The PDK used here is ASAP7 with modified .lib files: the timing, capacitance and power values were changed, while the .lef, .gds and wire RC files are unchanged. All results below are for the modified .lib, and differ from what the original PDK gives.

[config.mk]
export PLATFORM = asap7
export DESIGN_NAME = regfile_wr_arbiter
export DESIGN_NICKNAME = d
export VERILOG_FILES = /design/src/rtl/regfile_pkg.sv /design/src/rtl/wr_fifo.sv /design/src/rtl/regfile_wr_arbiter.sv
export SDC_FILE = /design/constraint.sdc
export NUM_CORES = 1
export LEC_CHECK = 0
export CORE_MARGIN = 1
export CORE_UTILIZATION = 25
export CORNER = WC
export CTS_CLUSTER_SIZE = 8
export DETAILED_ROUTE_END_ITERATION = 6
export DONT_BUFFER_PORTS = 1
export PLACE_DENSITY_LB_ADDON = 0.12
export SLEW_MARGIN = 30
export SYNTH_ARGS = -nofsm -noshare
export SYNTH_HDL_FRONTEND = slang
export SYNTH_HIERARCHICAL = 1
export SYNTH_MINIMUM_KEEP_SIZE = 0
export SYNTH_SLANG_ARGS = --single-unit
export WC_NLDM_LIB_FILES = /design/modified/asap7sc7p5t_AO_RVT_SS_nldm_211120.lib /design/modified/asap7sc7p5t_INVBUF_RVT_SS_nldm_220122.lib /design/modified/asap7sc7p5t_OA_RVT_SS_nldm_211120.lib /design/modified/asap7sc7p5t_SIMPLE_RVT_SS_nldm_211120.lib /design/modified/asap7sc7p5t_SEQ_RVT_SS_nldm_220123.lib
[constraint.sdc]
# times in ps, capacitances in fF
create_clock -name clk -period 706 [get_ports clk]
set_clock_uncertainty 5 [all_clocks]
set_input_delay 70.6 -clock clk [delete_from_list [all_inputs] [get_ports clk]]
set_output_delay 70.6 -clock clk [all_outputs]
set_load 10 [all_outputs]
[src/rtl/regfile_pkg.sv]
// Shared types and constants for the register-file write port arbiter.
package regfile_pkg;

  localparam int unsigned REG_W = 64;
  localparam int unsigned NREG  = 32;
  localparam logic [4:0]  XZR   = 5'd31;

  typedef struct packed {
    logic [4:0]       wa;
    logic [REG_W-1:0] wd;
  } wr_req_t;

endpackage

[src/rtl/wr_fifo.sv]
// Small synchronous FIFO of register-file write requests.
module wr_fifo
  import regfile_pkg::*;
#(
  parameter int unsigned DEPTH = 2
) (
  input  logic                       clk,
  input  logic                       reset,
  input  logic                       push,
  input  logic                       pop,
  input  wr_req_t                    wdata,
  output wr_req_t                    rdata,
  output logic [$clog2(DEPTH+1)-1:0] count,
  output logic                       full,
  output logic                       empty
);

  localparam int unsigned PtrW = (DEPTH > 1) ? $clog2(DEPTH) : 1;
  localparam int unsigned CntW = $clog2(DEPTH + 1);

  wr_req_t         mem [DEPTH];
  logic [PtrW-1:0] wptr_q, rptr_q;
  logic [CntW-1:0] count_q;
  logic            do_push, do_pop;

  assign full    = (count_q == CntW'(DEPTH));
  assign empty   = (count_q == '0);
  assign count   = count_q;
  assign rdata   = mem[rptr_q];
  assign do_push = push & ~full;
  assign do_pop  = pop & ~empty;

  always_ff @(posedge clk) begin
    if (do_push) begin
      mem[wptr_q] <= wdata;
    end
  end

  // DEPTH is a power of two, so pointers wrap naturally.
  always_ff @(posedge clk) begin
    if (!reset) begin
      wptr_q  <= '0;
      rptr_q  <= '0;
      count_q <= '0;
    end else begin
      if (do_push) wptr_q <= wptr_q + PtrW'(1);
      if (do_pop)  rptr_q <= rptr_q + PtrW'(1);
      count_q <= count_q + CntW'(do_push) - CntW'(do_pop);
    end
  end

endmodule

[src/rtl/regfile_wr_arbiter.sv]
// Shares the regfile write port between writeback and queued multicycle results,
// with a starvation bound and a pending-write scoreboard for decode.
module regfile_wr_arbiter
  import regfile_pkg::*;
#(
  parameter int unsigned DATA_W     = 64,
  parameter int unsigned FIFO_DEPTH = 2,
  parameter int unsigned STARVE_MAX = 4
) (
  input  logic              clk,
  input  logic              reset,
  input  logic              wb_we,
  input  logic [4:0]        wb_wa,
  input  logic [DATA_W-1:0] wb_wd,
  output logic              wb_stall,
  input  logic              mc_issue,
  input  logic [4:0]        mc_issue_rd,
  output logic              issue_ok,
  input  logic              mc_valid,
  input  logic [4:0]        mc_wa,
  input  logic [DATA_W-1:0] mc_wd,
  output logic              mc_ready,
  output logic              we3,
  output logic [4:0]        wa3,
  output logic [DATA_W-1:0] wd3,
  input  logic [4:0]        ra1,
  input  logic [4:0]        ra2,
  output logic              busy1,
  output logic              busy2
);

  localparam int unsigned CntW = $clog2(FIFO_DEPTH + 1);
  localparam int unsigned StW  = $clog2(STARVE_MAX + 1);

  wr_req_t         mc_req, head;
  logic [CntW-1:0] fifo_count;
  logic            fifo_full, fifo_empty, fifo_push, fifo_pop;
  logic [StW-1:0]  starve_q, starve_d;
  logic [NREG-1:0] pending_q, pending_d;
  logic            forced;

  assign mc_req    = '{wa: mc_wa, wd: mc_wd};
  assign mc_ready  = reset & (fifo_count < CntW'(FIFO_DEPTH));
  assign fifo_push = mc_valid & mc_ready & ~fifo_full;

  wr_fifo #(
    .DEPTH (FIFO_DEPTH)
  ) u_fifo (
    .clk   (clk),
    .reset (reset),
    .push  (fifo_push),
    .pop   (fifo_pop),
    .wdata (mc_req),
    .rdata (head),
    .count (fifo_count),
    .full  (fifo_full),
    .empty (fifo_empty)
  );

  assign forced = ~fifo_empty & (starve_q == StW'(STARVE_MAX));

  always_comb begin
    we3      = 1'b0;
    wa3      = '0;
    wd3      = '0;
    wb_stall = 1'b0;
    fifo_pop = 1'b0;
    if (reset) begin
      if (forced) begin
        fifo_pop = 1'b1;
        wa3      = head.wa;
        wd3      = head.wd;
        wb_stall = wb_we;
      end else if (wb_we) begin
        wa3 = wb_wa;
        wd3 = wb_wd;
      end else if (!fifo_empty) begin
        fifo_pop = 1'b1;
        wa3      = head.wa;
        wd3      = head.wd;
      end
      // XZR writes are granted and consumed but never reach the regfile.
      we3 = (fifo_pop | wb_we) & (wa3 != XZR);
    end
  end

  always_comb begin
    starve_d = starve_q;
    if (fifo_empty || fifo_pop) begin
      starve_d = '0;
    end else if (wb_we && (starve_q != StW'(STARVE_MAX))) begin
      starve_d = starve_q + StW'(1);
    end
  end

  // Set after clear so a same-cycle reissue of the committing register wins.
  always_comb begin
    pending_d = pending_q;
    if (fifo_pop) pending_d[head.wa] = 1'b0;
    if (mc_issue && (mc_issue_rd != XZR)) pending_d[mc_issue_rd] = 1'b1;
  end

  always_ff @(posedge clk) begin
    if (!reset) begin
      starve_q  <= '0;
      pending_q <= '0;
    end else begin
      starve_q  <= starve_d;
      pending_q <= pending_d;
    end
  end

  assign busy1    = reset & pending_q[ra1] & ~(fifo_pop & (head.wa == ra1));
  assign busy2    = reset & pending_q[ra2] & ~(fifo_pop & (head.wa == ra2));
  assign issue_ok = ~reset | ~pending_q[mc_issue_rd];

endmodule

[asap7_excerpts/config.mk]
# From asap7/config.mk (excerpt)
# A value set with ?= is a default, which the design's own settings replace.
export DONT_USE_CELLS          = *x1p*_ASAP7* *xp*_ASAP7*
export DONT_USE_CELLS          += SDF* ICG*
export IO_PLACER_H             ?= M4
export IO_PLACER_V             ?= M5
export PLACE_DENSITY ?= 0.60
export MIN_ROUTING_LAYER       ?= M2
export MIN_CLK_ROUTING_LAYER   ?= M4
export MAX_ROUTING_LAYER       ?= M7
[asap7_excerpts/tech.lef]
# From asap7/lef/asap7_tech_1x_201209.lef (excerpt)
LAYER M2
  TYPE ROUTING ;
  DIRECTION HORIZONTAL ;
  WIDTH 0.018 ;
  PITCH 0.045 0.036 ;
END M2
LAYER M3
  TYPE ROUTING ;
  DIRECTION VERTICAL ;
  PITCH 0.036 ;
  WIDTH 0.018 ;
END M3
LAYER M4
  TYPE ROUTING ;
  DIRECTION HORIZONTAL ;
  PITCH 0.048 ;
  WIDTH 0.024 ;
END M4
LAYER M5
  TYPE ROUTING ;
  DIRECTION VERTICAL ;
  PITCH 0.048 ;
  WIDTH 0.024 ;
END M5
LAYER M6
  TYPE ROUTING ;
  DIRECTION HORIZONTAL ;
  PITCH 0.064 ;
  WIDTH 0.032 ;
END M6
LAYER M7
  TYPE ROUTING ;
  DIRECTION VERTICAL ;
  PITCH 0.064 ;
  WIDTH 0.032 ;
  TYPE ROUTING ;
  DIRECTION VERTICAL ;
END M7
# From asap7/lef/asap7sc7p5t_28_R_1x_220121a.lef (excerpt)
SITE asap7sc7p5t
  CLASS CORE ;
  SIZE 0.054 BY 0.270 ;
END asap7sc7p5t
[asap7_excerpts/setRC.tcl]
# From asap7/setRC.tcl (excerpt)
# Resistance in kohm and capacitance in fF, per um of wire. Final timing uses extracted values instead.
set_layer_rc -layer M2 -resistance 4.62311E-02 -capacitance 1.84542E-01
set_layer_rc -layer M3 -resistance 3.63251E-02 -capacitance 1.53955E-01
set_layer_rc -layer M4 -resistance 2.03083E-02 -capacitance 1.89434E-01
set_layer_rc -layer M5 -resistance 1.93005E-02 -capacitance 1.71593E-01
set_layer_rc -layer M6 -resistance 1.18619E-02 -capacitance 1.76146E-01
set_layer_rc -layer M7 -resistance 1.25311E-02 -capacitance 1.47030E-01
set_wire_rc -signal -resistance 3.23151E-02 -capacitance 1.73323E-01
set_wire_rc -clock -resistance 5.13971E-02 -capacitance 1.44549E-01
[asap7_excerpts/modified/cells.lib]
/* modified .lib (not the original values) */
/* An excerpt, not the whole library; the values are the modified ones that the flow read. Cells:
   for some kinds of gate, the type with the most instances after synthesis of run 1. It also covers
   part of the worst setup path after layout of run 1. Delay tables are given for some arcs of that
   path, cut to the rows and columns near its slews and loads. Of an arc's conditions, only those
   that set its delay on the path are kept. The other tables are samples, cut to their first index
   points. All files have the units and conditions of the first. Other cells, attributes and tables
   are omitted. */
/* /design/modified/asap7sc7p5t_AO_RVT_SS_nldm_211120.lib (modified) */
library (asap7sc7p5t_AO_RVT_SS_nldm_211120) {
  delay_model : table_lookup;
  capacitive_load_unit (1,ff);
  leakage_power_unit : "1pW";
  time_unit : "1ps";
  voltage_unit : "1V";
  nom_voltage : 0.63;
  lu_table_template (delay_template_7x7_x1) {
    variable_1 : input_net_transition;
    variable_2 : total_output_net_capacitance;
  }
  power_lut_template (power_template_7x7_x1) {
    variable_1 : input_transition_time;
    variable_2 : total_output_net_capacitance;
  }
  cell (AO21x1_ASAP7_75t_R) {
    area : 0.08748;
    pin (Y) {
      direction : output;
      function : "(A1 * A2) + (B)";
      timing () {
        related_pin : "A2";
        timing_sense : positive_unate;
        timing_type : combinational;
        cell_fall (delay_template_7x7_x1) {
          index_1 ("5, 10");
          index_2 ("1.44, 2.88");
          values ( \
            "29.9261, 37.0047", \
            "30.9592, 38.0561" \
          );
        }
      }
    }
    pin (A1) {
      direction : input;
      capacitance : 0.571102;
    }
    pin (A2) {
      direction : input;
      capacitance : 0.58636;
    }
    pin (B) {
      direction : input;
      capacitance : 0.587347;
    }
  }
  cell (AO21x2_ASAP7_75t_R) {
    area : 0.10206;
    leakage_power () {
      value : 3045.6;
    }
    pin (Y) {
      direction : output;
      function : "(A1 * A2) + (B)";
      internal_power () {
        related_pin : "B";
        when : "(!A1 * !A2)";
        rise_power (power_template_7x7_x1) {
          index_1 ("5, 10, 20");
          index_2 ("1.44, 2.88, 5.76");
          values ( \
            "0.229793, 0.239992, 0.248275", \
            "0.226698, 0.236773, 0.245636", \
            "0.218986, 0.228005, 0.237487" \
          );
        }
      }
    }
    pin (A1) {
      direction : input;
      capacitance : 0.571598;
    }
    pin (A2) {
      direction : input;
      capacitance : 0.587951;
    }
    pin (B) {
      direction : input;
      capacitance : 0.58862;
    }
  }
}
/* /design/modified/asap7sc7p5t_INVBUF_RVT_SS_nldm_220122.lib (modified) */
library (asap7sc7p5t_INVBUF_RVT_SS_nldm_211120) {
  lu_table_template (delay_template_7x7_x1) {
    variable_1 : input_net_transition;
    variable_2 : total_output_net_capacitance;
  }
  cell (BUFx2_ASAP7_75t_R) {
    area : 0.0729;
    leakage_power () {
      value : 1980.2;
    }
    pin (Y) {
      direction : output;
      function : "A";
      timing () {
        related_pin : "A";
        timing_sense : positive_unate;
        timing_type : combinational;
        cell_rise (delay_template_7x7_x1) {
          index_1 ("5, 10");
          index_2 ("1.44, 2.88");
          values ( \
            "18.0613, 21.9816", \
            "19.4651, 23.4029" \
          );
        }
      }
    }
    pin (A) {
      direction : input;
      capacitance : 0.562215;
    }
  }
  cell (INVx1_ASAP7_75t_R) {
    area : 0.04374;
    leakage_power () {
      value : 1357.74;
    }
    pin (Y) {
      direction : output;
      function : "!A";
      timing () {
        related_pin : "A";
        timing_sense : negative_unate;
        timing_type : combinational;
        cell_rise (delay_template_7x7_x1) {
          index_1 ("5, 10, 20");
          index_2 ("0.72, 1.44");
          values ( \
            "8.64435, 12.7223", \
            "10.1838, 14.2898", \
            "13.2327, 17.4251" \
          );
        }
      }
    }
    pin (A) {
      direction : input;
      capacitance : 0.515102;
    }
  }
}
/* /design/modified/asap7sc7p5t_OA_RVT_SS_nldm_211120.lib (modified) */
library (asap7sc7p5t_OA_RVT_SS_nldm_211120) {
  lu_table_template (delay_template_7x7_x1) {
    variable_1 : input_net_transition;
    variable_2 : total_output_net_capacitance;
  }
  cell (OA21x2_ASAP7_75t_R) {
    area : 0.10206;
    leakage_power () {
      value : 4791.71;
    }
    pin (Y) {
      direction : output;
      function : "(A1 * B) + (A2 * B)";
      timing () {
        related_pin : "B";
        timing_sense : positive_unate;
        timing_type : combinational;
        when : "(A1 * !A2)";
        cell_rise (delay_template_7x7_x1) {
          index_1 ("20, 40");
          index_2 ("5.76, 11.52, 23.04");
          values ( \
            "44.0024, 60.3151, 92.2582", \
            "48.2546, 64.5537, 96.5118" \
          );
        }
      }
    }
    pin (A1) {
      direction : input;
      capacitance : 0.497615;
    }
    pin (A2) {
      direction : input;
      capacitance : 0.526636;
    }
    pin (B) {
      direction : input;
      capacitance : 0.51566;
    }
  }
}
/* /design/modified/asap7sc7p5t_SIMPLE_RVT_SS_nldm_211120.lib (modified) */
library (asap7sc7p5t_SIMPLE_RVT_SS_nldm_211120) {
  lu_table_template (delay_template_7x7_x1) {
    variable_1 : input_net_transition;
    variable_2 : total_output_net_capacitance;
  }
  power_lut_template (power_template_7x7_x1) {
    variable_1 : input_transition_time;
    variable_2 : total_output_net_capacitance;
  }
  cell (AND2x2_ASAP7_75t_R) {
    area : 0.08748;
    leakage_power () {
      value : 3252.18;
    }
    pin (Y) {
      direction : output;
      function : "(A * B)";
    }
    pin (A) {
      direction : input;
      capacitance : 0.54147;
    }
    pin (B) {
      direction : input;
      capacitance : 0.593369;
    }
  }
  cell (AND5x1_ASAP7_75t_R) {
    area : 0.11664;
    pin (Y) {
      direction : output;
      function : "(A * B * C * D * E)";
      timing () {
        related_pin : "B";
        timing_sense : positive_unate;
        timing_type : combinational;
        cell_fall (delay_template_7x7_x1) {
          index_1 ("10, 20");
          index_2 ("5.76, 11.52, 23.04");
          values ( \
            "35.7994, 53.7258, 89.4234", \
            "38.2006, 56.1334, 91.8355" \
          );
        }
      }
    }
    pin (A) {
      direction : input;
      capacitance : 0.582039;
    }
    pin (B) {
      direction : input;
      capacitance : 0.524034;
    }
    pin (C) {
      direction : input;
      capacitance : 0.522432;
    }
    pin (D) {
      direction : input;
      capacitance : 0.522084;
    }
    pin (E) {
      direction : input;
      capacitance : 0.568088;
    }
  }
  cell (NAND2x1_ASAP7_75t_R) {
    area : 0.08748;
    leakage_power () {
      value : 1723.63;
    }
    pin (Y) {
      direction : output;
      function : "(!A) + (!B)";
      timing () {
        related_pin : "B";
        timing_sense : negative_unate;
        timing_type : combinational;
        cell_rise (delay_template_7x7_x1) {
          index_1 ("40, 80, 160");
          index_2 ("0.72, 1.44");
          values ( \
            "15.9428, 20.2775", \
            "21.2334, 27.1254", \
            "28.4776, 36.6222" \
          );
        }
      }
    }
    pin (A) {
      direction : input;
      capacitance : 1.16537;
    }
    pin (B) {
      direction : input;
      capacitance : 1.1648;
    }
  }
  cell (NOR2x1_ASAP7_75t_R) {
    area : 0.08748;
    leakage_power () {
      value : 1717.71;
    }
    pin (Y) {
      direction : output;
      function : "(!A * !B)";
      timing () {
        related_pin : "A";
        timing_sense : negative_unate;
        timing_type : combinational;
        cell_rise (delay_template_7x7_x1) {
          index_1 ("5, 10, 20");
          index_2 ("0.72, 1.44");
          values ( \
            "8.78516, 11.7147", \
            "9.81338, 12.7647", \
            "11.5934, 14.5667" \
          );
        }
      }
      internal_power () {
        related_pin : "B";
        rise_power (power_template_7x7_x1) {
          index_1 ("5, 10");
          index_2 ("0.72, 1.44");
          values ( \
            "0.307988, 0.312471", \
            "0.299731, 0.305107" \
          );
        }
      }
    }
    pin (A) {
      direction : input;
      capacitance : 0.940205;
    }
    pin (B) {
      direction : input;
      capacitance : 0.955654;
    }
  }
  cell (OR3x1_ASAP7_75t_R) {
    area : 0.08748;
    leakage_power () {
      value : 2079.01;
    }
    pin (Y) {
      direction : output;
      function : "(A) + (B) + (C)";
      timing () {
        related_pin : "A";
        timing_sense : positive_unate;
        timing_type : combinational;
        cell_rise (delay_template_7x7_x1) {
          index_1 ("5, 10");
          index_2 ("0.72, 1.44");
          values ( \
            "12.898, 16.1656", \
            "14.0673, 17.3509" \
          );
        }
      }
    }
    pin (A) {
      direction : input;
      capacitance : 0.538195;
    }
    pin (B) {
      direction : input;
      capacitance : 0.500685;
    }
    pin (C) {
      direction : input;
      capacitance : 0.501196;
    }
  }
  cell (XNOR2x2_ASAP7_75t_R) {
    area : 0.16038;
    leakage_power () {
      value : 4198.35;
    }
    pin (Y) {
      direction : output;
      function : "(A * B) + (!A * !B)";
      timing () {
        related_pin : "A";
        timing_sense : negative_unate;
        timing_type : combinational;
        when : "!B";
        cell_fall (delay_template_7x7_x1) {
          index_1 ("40, 80");
          index_2 ("1.44, 2.88, 5.76");
          values ( \
            "48.4566, 52.7912, 59.8093", \
            "55.3296, 59.692, 66.712" \
          );
        }
      }
    }
    pin (A) {
      direction : input;
      capacitance : 1.10067;
    }
    pin (B) {
      direction : input;
      capacitance : 1.04773;
    }
  }
}
/* /design/modified/asap7sc7p5t_SEQ_RVT_SS_nldm_220123.lib (modified) */
library (asap7sc7p5t_SEQ_RVT_SS_nldm_220123) {
  lu_table_template (delay_template_7x7) {
    variable_1 : input_net_transition;
    variable_2 : total_output_net_capacitance;
  }
  power_lut_template (passive_power_template_7x1) {
    variable_1 : input_transition_time;
  }
  cell (DFFHQNx1_ASAP7_75t_R) {
    area : 0.2916;
    leakage_power () {
      value : 4250.12;
    }
    pin (QN) {
      direction : output;
      function : "IQN";
    }
    pin (CLK) {
      direction : input;
      capacitance : 0.482369;
      internal_power () {
        when : "(!D * !QN)";
        fall_power (passive_power_template_7x1) {
          index_1 ("5, 10");
          values ( \
            "0.47838, 0.476151" \
          );
        }
      }
    }
    pin (D) {
      direction : input;
      capacitance : 0.566704;
    }
    ff (IQN,IQNN) {
      clocked_on : "CLK";
      next_state : "!D";
    }
  }
  cell (DFFHQNx3_ASAP7_75t_R) {
    area : 0.32076;
    pin (QN) {
      direction : output;
      function : "IQN";
      timing () {
        related_pin : "CLK";
        timing_sense : non_unate;
        timing_type : rising_edge;
        cell_fall (delay_template_7x7) {
          index_1 ("5, 10, 20");
          index_2 ("46.08, 92.16");
          values ( \
            "143.611, 196.81", \
            "144.922, 198.138", \
            "147.35, 200.565" \
          );
        }
      }
    }
    pin (CLK) {
      direction : input;
      capacitance : 0.483272;
    }
    pin (D) {
      direction : input;
      capacitance : 0.567043;
    }
    ff (IQN,IQNN) {
      clocked_on : "CLK";
      next_state : "!D";
    }
  }
}
(results with the modified .lib)
# ---- After elaboration in Yosys (flattened, before gate mapping)
# Memories as Yosys holds them, arrays and structs flattened. A register that Yosys moved wholly into a read port is not among the register bits.
# Index checks and enable logic that the tools add are counted.
dict set report totals {
  reg_bits 39
  ramBits 138
  output_inout_bits 75
  memories 1
}
# name depth word_bits read_ports rd_clocked_by_memory_dff wr line
set mem_list {}
lappend mem_list {u_fifo.mem 2 69 1 1 1 wr_fifo.sv:21} ;# wr_req_t mem [DEPTH];
dict set report op_classes {
  n_addsub 5
  order_cmp 7
  n_eq_ne 7
  muxes 33
  bitwise 24
  n_reduce_logical 7
}
# cell n
set ops {}
lappend ops {{two-way mux 64 bit} 4}
lappend ops {{two-way mux 32 bit} 2}
lappend ops {{bitwise AND 32 bit} 1}
lappend ops {{NOT 32 bit} 1}
lappend ops {{bitwise OR 32 bit} 1}
lappend ops {{two-way mux 5 bit} 5}
lappend ops {{less-than comparator 5 x 6 -> 1 bit, second input constant} 4}
lappend ops {{two-way mux 1 bit} 17}
lappend ops {{binary-select mux 1 bit (select 5 bit)} 3}
lappend ops {{bitwise AND 1 bit} 13}
lappend ops {{demux 1 bit (select 5 bit)} 2}
lappend ops {{equality test 5 bit} 2}
lappend ops {{greater-or-equal comparator 5 x 1 -> 1 bit, second input constant} 2}
lappend ops {{inequality test 5 bit, second input constant} 2}
lappend ops {{NOT 1 bit} 6}
lappend ops {{logical AND 1 bit} 4}
lappend ops {{adder 3 x 1 -> 3 bit, second input constant} 1}
lappend ops {{equality test 3 bit, second input constant} 1}
lappend ops {{inequality test 3 bit, second input constant} 1}
lappend ops {{adder 1 bit, second input constant} 2}
lappend ops {{adder 2 x 1 -> 2 bit} 1}
lappend ops {{equality test 2 bit, second input constant} 1}
lappend ops {{logical NOT 2 bit} 1}
lappend ops {{less-than comparator 2 bit, second input constant} 1}
lappend ops {{other kinds (4)} 5}

# ---- Depth between registers and ports, before layout
# Gate-level depths: netlist of run 1.
dict set report logic_depth {
  ltp_word 9
  depth_mapped 10
  depth_no_buf 8
}

# ---- By module
# The synthesis of run 1 kept the hierarchy.
# mod n_inst cells_each area_each_um2 seq_area_each_um2
set by_module_without_submodules {}
lappend by_module_without_submodules {wr_fifo 1 698 92.816 41.699}
lappend by_module_without_submodules {regfile_wr_arbiter 1 502 56.585 10.206}

# ---- Worst setup path before layout of run 1
# Ideal clock, no wire load.
dict set report synth_timing {
  path_kind {reg-to-output}
  from {reg with a tool-made name}
  to {out busy1}
  t_arrival_ps 367.3
  required_time_ps 630.4
  slack_ps 263.1
  path_stages_with_launch 10
  path_buffers 3
  cell_sequence {DFFHQNx1 BUFx2 BUFx2 BUFx2 NAND2x1 OA21x2 XNOR2x2 AND5x1 AO21x1 AOI21x1}
}
# item line
set synth_rtl {}
lappend synth_rtl {{end, declared} regfile_wr_arbiter.sv:28} ;# output logic busy1,

# ---- The excerpt's cells in the synthesized netlist of run 1
# lib_cell n total_area_um2
set synth_cell_usage {}
lappend synth_cell_usage {DFFHQNx1 178 51.905}
lappend synth_cell_usage {NOR2x1 149 13.035}
lappend synth_cell_usage {AO21x2 110 11.227}
lappend synth_cell_usage {INVx1 109 4.768}
lappend synth_cell_usage {NAND2x1 103 9.010}
lappend synth_cell_usage {OA21x2 95 9.696}
lappend synth_cell_usage {AO21x1 74 6.474}
lappend synth_cell_usage {AND2x2 58 5.074}
lappend synth_cell_usage {BUFx2 58 4.228}
lappend synth_cell_usage {XNOR2x2 10 1.604}
lappend synth_cell_usage {AND5x1 8 0.933}
lappend synth_cell_usage {OR3x1 8 0.700}
lappend synth_cell_usage {{other types (22)} 240 30.749}
lappend synth_cell_usage {{all cells} 1200 149.401}

# ---- Slew, load and delay along the final worst setup path of run 1
# Loads are pin plus wire capacitance. Wire resistance can move a delay away from a plain table lookup.
dict set report layout_launch {
  path_kind {reg-to-output}
  launch_clock_arrival_ps 85.5
}
# lib_cell arc edge_in_out wire_delay_in_ps input_slew_ps output_load_fF arc_delay_ps
set layout_path_arcs {}
lappend layout_path_arcs {DFFHQNx3 {CLK to QN} {rise to fall} 0.0 15.5 49.67 140.5}
lappend layout_path_arcs {NAND2x1 {B to Y} {fall to rise} 11.5 158.7 0.56 26.5}
lappend layout_path_arcs {OA21x2 {B to Y} {rise to rise} 0.0 30.7 9.37 55.3}
lappend layout_path_arcs {XNOR2x2 {A to Y} {rise to fall} 0.4 69.3 0.60 50.9}
lappend layout_path_arcs {AND5x1 {B to Y} {fall to fall} 0.0 11.8 0.75 20.6}
lappend layout_path_arcs {AO21x1 {A2 to Y} {fall to fall} 0.1 9.2 2.75 36.9}
lappend layout_path_arcs {AOI21x1 {B to Y} {fall to rise} 0.6 33.9 10.31 76.0}
dict set report layout_path_end {
  t_arrival_ps 506.2
  required_time_ps 630.4
  slack_ps 124.2
}

(results with the modified .lib)
==> results.sh, run 1 <==
export IMPL_drt_pass1_iterations=4
export IMPL_drt_iter0_drc=229
export IMPL_drt_wirelength_per_cell_um=2.77
export IMPL_syn_area_um2=149
export IMPL_synth_top_area_cell="DFFHQNx1"
export IMPL_cts_made_buffers=17
export IMPL_crit_required_ps=630
export IMPL_portBuffers=0
export IMPL_vias=10385
export IMPL_relSlewSlack=0.372
export IMPL_layout_min_cycle_time_ps=582
export IMPL_antenna_cells=0
export IMPL_drv_slew=0
export IMPL_htreeDepth=4
export IMPL_ys_flop_type="DFFHQNx1"
export IMPL_num_rows=90
export IMPL_netlist_area_leader_share=0.347
export IMPL_synth_top_cells_by_area="DFFHQNx1 35%, NOR2x1 8.7%, AO21x2 7.5%"
export IMPL_end_kind="output port"
export IMPL_rsz0062_at_grt="no"
export IMPL_synth_common_cells="178 x DFFHQNx1, 149 x NOR2x1, 110 x AO21x2"
export IMPL_grt_ovfl_total=0
export IMPL_core_um2=593
export IMPL_start_util=0.252
export IMPL_timing_hold_ws_ps=4.86
export IMPL_die_w_um=26.4
export IMPL_gp_congestion=0.547
export IMPL_synth_seq_cells=178
export IMPL_track_usage=0.0665
export IMPL_post_cts_setup_buffer_count=0
export IMPL_period_share=0.824
export IMPL_async_flop_share=0
export IMPL_cts_repair_resized=0
export IMPL_clk_path_buf_depth=2
export IMPL_syn_nets=1358
export IMPL_final_setup_tns_ps=0
export IMPL_wirelength_um=3900
export IMPL_drv_cap=0
export IMPL_max_freq_ghz=1.72
export IMPL_area_growth_pct=5.97
export IMPL_netlist_instances=1200
export IMPL_powerDensity_nw_per_um2=6780
export IMPL_hp_start="mc_wd[55]"
export IMPL_cts_hold_buf=73
export IMPL_die_h_um=26.4
export IMPL_grt_pass1_vias=9388
export IMPL_grt_max_degree=91
export IMPL_cts_sinks=178
export IMPL_grt_pass1_wl_um=5610
export IMPL_worst_hold_path_type="input pin to register"
export IMPL_drive_gt1_frac=0.360
export IMPL_arrival_ps=506
export IMPL_cp_max_fo=49
export IMPL_p_leak_nw=2580
export IMPL_r2r_setup_slack_ps=231
export IMPL_final_antenna_net_count=0
export IMPL_dieArea_um2=699
export IMPL_r2r_start="u_fifo/count[1]"
export IMPL_cts_root_buf="BUFx8"
export IMPL_clk_pin_slew_ps=16
export IMPL_yosysWarnings=33
export IMPL_seq_area_frac_synth=0.347
export IMPL_worstMarginPinSlew_ps=201
export IMPL_route_detailed_drc=0
export IMPL_nFillCells=2727
export IMPL_ios=233
export IMPL_worstSkewPairLatency_ps=94
export IMPL_vdd_ir_drop_max_mv=1.96
export IMPL_status="completed"
export IMPL_critPathKind="register to output port"
export IMPL_vias_per_cell=7.38
export IMPL_critPathLaunchType="register"
export IMPL_hold_depth=2
export IMPL_r2r_cells=7
export IMPL_cts_tree="built"
export IMPL_whs_endpoint="u_fifo/mem[0][55]"
export IMPL_r2r_end="u_fifo/mem[1][7]"
export IMPL_syn_area_per_cell_um2=0.125
export IMPL_dp_hpwl_um=2770
export IMPL_synthMostInstantiatedCell="DFFHQNx1"
export IMPL_hold_violations=0
export IMPL_synth_cell_types=34
export IMPL_setup_violations=0
export IMPL_nNetsFinal=1372
## cell type report
cell class	count	area, um2	share of cell area
Multi-Input combinational cell	813	80.6	0.509
Timing Repair Buffer	92	7.55	0.0477
Sequential cell	178	51.9	0.328
Clock inverter	14	2.42	0.0153
Clock buffer	18	5.57	0.0352
Inverter	112	5.04	0.0319
Tap cell	180	5.25	0.0332
## routing by layer
metal | global-route usage | wire length, um | up-vias | share of wire
M4 | 0.0295 | 309 | 137 | 0.079
M3 | 0.124 | 1760 | 532 | 0.45
M6 | 0 | 0 | 0 | 0
M5 | 0.0233 | 162 | 0 | 0.042
M1 | - | - | 4139 | -
M7 | 0 | 0 | - | 0
M2 | 0.150 | 1660 | 5577 | 0.43
## stage by stage
step	std cells	total power, mW	area [um2]	setup slack [ps]	util
finish	1407	1.07	158	124	0.267
global route	1407	1.11	158	103	0.267
CTS	1402	1.08	158	114	0.266
detailed placement	1297	0.730	144	208	0.243
global placement	1295	0.730	144	197	0.243
floorplan	1200	0.729	149	263	-
## sequential cells by signal (all words and copies together), names as in the netlist, named ones only
| name | cells |
|---|---|
| pending_q | 32 |
| starve_q | 3 |
| u_fifo/count | 2 |
| u_fifo/mem | 138 |
| u_fifo/rptr_q | 1 |
| u_fifo/wptr_q | 1 |
## power by group
part | switching (mW) | internal, mW | leakage (nW)
combinational | 0.113 | 0.219 | 1690
clock | 0.120 | 0.219 | 186
sequential | 0.0429 | 0.357 | 708
total | 0.275 | 0.796 | 2580
## how the worst max path moves through the flow
| stage | startpoint | endpoint | slack [ps] |
|---|---|---|---|
| after floorplan | register | busy1 | 263 |
| after global placement | u_fifo/count[0] | wd3[0] | 197 |
| after detailed placement | register | busy2 | 208 |
| after CTS | register | busy2 | 114 |
| after global routing | register | busy2 | 103 |
| final | register | busy1 | 124 |
## placed cells by master, fill, tap and decap left out, types with 8 or more instances in the layout
cell type	count
AO21x2	110
AND4x1	9
XNOR2x2	10
OR3x1	8
AND5x1	8
NOR2x1	149
AO22x1	16
AND2x2	58
AND3x1	21
AO32x1	69
NAND2x1	103
DFFHQNx1	177
INVx1	110
OA211x2	21
OA21x2	95
BUFx16f	16
BUFx2	80
AOI21x1	34
AO21x1	74
## critical path: stages, from the launching register on
cell,delay [ps]
DFFHQNx3,141
NAND2x1,27
OA21x2,55
XNOR2x2,51
AND5x1,21
AO21x1,37
AOI21x1,76
## logic make-up (layout without fill, tap and decap cells)
family | Yosys count | count (layout) | share of synthesized area
AOI/OAI and AO/OA | 431 | 431 | 0.306
and+or+nand+nor | 369 | 369 | 0.219
buffers and inverters | 209 | 236 | 0.113
DFF | 178 | 178 | 0.347
xor gates and xnor gates | 13 | 13 | 0.0140
Power figures use the tool's default switching activity.
==> inputs of run 2 (changes only) <==
==> constraint.sdc (replaced) <==
# times in ps, capacitances in fF
create_clock -name clk -period 470 [get_ports clk]
set_clock_uncertainty 5 [all_clocks]
set_input_delay 47 -clock clk [delete_from_list [all_inputs] [get_ports clk]]
set_output_delay 47 -clock clk [all_outputs]
set_load 10 [all_outputs]
(results with the modified .lib)
==> run 2 against run 1 <==
Net effect:
- count of clock-buffer cells in the layout stayed put
- power is 59% higher
- core utilization is 3.4 points higher
- final cell count is 17% higher
- global-route usage is 0.43 points higher
- cell area is 13% higher
- non-clock buffer count is 242 higher
- sequential share of layout area is 3.7 points lower
- combinational power is 83% higher
- wire length is 5.5% higher
- clock power is 46% higher
==> results.sh, run 2 (synthesis results as in run 1) <==
export IMPL_nFillCells=2828
export IMPL_utilization=0.301
export IMPL_rsz0062_at_grt="no"
export IMPL_ios=233
export IMPL_cp_max_fo=56
export IMPL_seqPwrFrac=0.352
export IMPL_drt_pass1_iterations=4
export IMPL_combPwrFrac=0.357
export IMPL_drt_iter0_drc=226
export IMPL_dieArea_um2=699
export IMPL_cts_made_buffers=17
export IMPL_critPathLaunchType="register"
export IMPL_crit_required_ps=418
export IMPL_vias_per_cell=6.97
export IMPL_arrival_ps=403
export IMPL_place_inst=1370
export IMPL_layout_min_cycle_time_ps=455
export IMPL_p_clk_frac=0.290
export IMPL_cts_sinks=178
export IMPL_worstSkewPairLatency_ps=90
export IMPL_largest_reg_flops=138
export IMPL_r2r_setup_slack_ps=50
export IMPL_die_h_um=26.4
export IMPL_max_freq_ghz=2.20
export IMPL_clk_path_buf_depth=2
export IMPL_relSlewSlack=0.469
export IMPL_cts_root_buf="BUFx8"
export IMPL_final_cells=1649
export IMPL_final_antenna_net_count=0
export IMPL_worst_hold_path_type="input pin to register"
export IMPL_register_area_um2=51.9
export IMPL_setup_violations=0
export IMPL_portBuffers=0
export IMPL_dp_hpwl_um=2910
export IMPL_hold_violations=0
export IMPL_critPathKind="register to output port"
export IMPL_route_detailed_drc=0
export IMPL_track_usage=0.0708
export IMPL_status="completed"
export IMPL_clk_pin_slew_ps=16
export IMPL_grt_ovfl_total=0
export IMPL_p_sw_uw=426
export IMPL_grt_max_degree=82
export IMPL_p_leak_nw=3010
export IMPL_wirelength_um=4110
export IMPL_grt_pass1_wl_um=6110
export IMPL_top_regs="u_fifo/mem: 138 flops, pending_q: 32 flops, starve_q: 3 flops"
export IMPL_final_common_cell="BUFx2"
export IMPL_final_setup_tns_ps=0
export IMPL_p_int_mw=1.28
export IMPL_top_register="u_fifo/mem"
export IMPL_core_um2=593
export IMPL_final_cell_mix="249 x BUFx2, 177 x DFFHQNx1, 149 x NOR2x1, 111 x INVx1, 110 x AO21x2"
export IMPL_drive_gt1_frac=0.465
export IMPL_area_growth_pct=19.3
export IMPL_cts_tree="built"
export IMPL_period_share=0.969
export IMPL_start_util=0.252
export IMPL_vias=11488
export IMPL_gp_congestion=0.571
export IMPL_end_kind="output port"
export IMPL_grt_pass1_vias=10941
export IMPL_die_w_um=26.4
export IMPL_drt_wirelength_per_cell_um=2.49
export IMPL_antenna_cells=0
export IMPL_vdd_ir_drop_max_mv=3.22
export IMPL_swShare=0.249
export IMPL_num_rows=90
export IMPL_drv_slew=0
export IMPL_multi_input_area_um2=80.6
export IMPL_powerDensity_nw_per_um2=9590
export IMPL_htreeDepth=4
export IMPL_worstMarginPinSlew_ps=170
export IMPL_nNetsFinal=1614
export IMPL_power_mw=1.71
export IMPL_drv_cap=0
## run 2: changes by cell type in the layout (fill, tap and decap cells not counted), sizes merged
cell,delta
BUF,+242
INV,-1
CKINVDC,+1
## run 2: cell type report
cell class / count / share of cell area
clock buffer: 18 / 0.0312
clock inverter: 14 / 0.0133
inverter: 112 / 0.0283
multi-input combinational: 813 / 0.452
sequential: 178 / 0.291
tap: 180 / 0.0294
timing repair buffer: 334 / 0.154
## run 2: path summary, 6_finish.rpt
check                          from  cells after the start                 to
setup / recovery           register                      5            wd3[51]
hold / removal            mc_wd[53]                      3  u_fifo/mem[0][53]
setup reg to reg    u_fifo/count[1]                     10  u_fifo/mem[0][20]
hold reg to reg   u_fifo/mem[1][67]                      2  u_fifo/mem[1][67]
## run 2: critical path: stages, from the launching register on
cell      delay [ps]
DFFHQNx3          76
BUFx6f            30
BUFx6f            34
OA21x2            56
AO32x1            40
BUFx5             35
## run 2: what timing repair did
action,in CTS,in global routing
pin swaps,0,11
hold endpoints to repair,177,4
setup buffers,10,8
gates resized for setup,6,17
hold buffers,225,4
endpoints found under the setup margin,64,46
## run 2: power groups by stage
stage / clock network, mW / registers, mW / logic [mW]
after global routing: 0.517 / 0.607 / 0.634
final: 0.496 / 0.602 / 0.611
after global placement: 0 / 0.612 / 0.506
after floorplan: 0 / 0.605 / 0.490
after CTS: 0.505 / 0.602 / 0.605
after detailed placement: 0 / 0.611 / 0.507
## run 2: per-layer routing
layer	wire length, um	vias to the layer above	track usage	part of all wire
M1	-	4623	-	-
M2	1700	6169	0.156	0.41
M3	1960	546	0.140	0.48
M4	275	148	0.0247	0.067
M5	173	2	0.0251	0.042
M6	0	0	0	0
M7	0	-	0	0
## run 2: metrics by stage
step | area (um2) | hold slack, ps | worst slack (ps)
floorplan | 149 | 48.0 | 50.7
global placement | 152 | 56.9 | 61.9
detailed placement | 152 | 57.0 | 58.3
CTS | 177 | 0.319 | 0.210
global route | 178 | 0.0339 | 0.463
finish | 178 | 6.29 | 14.6
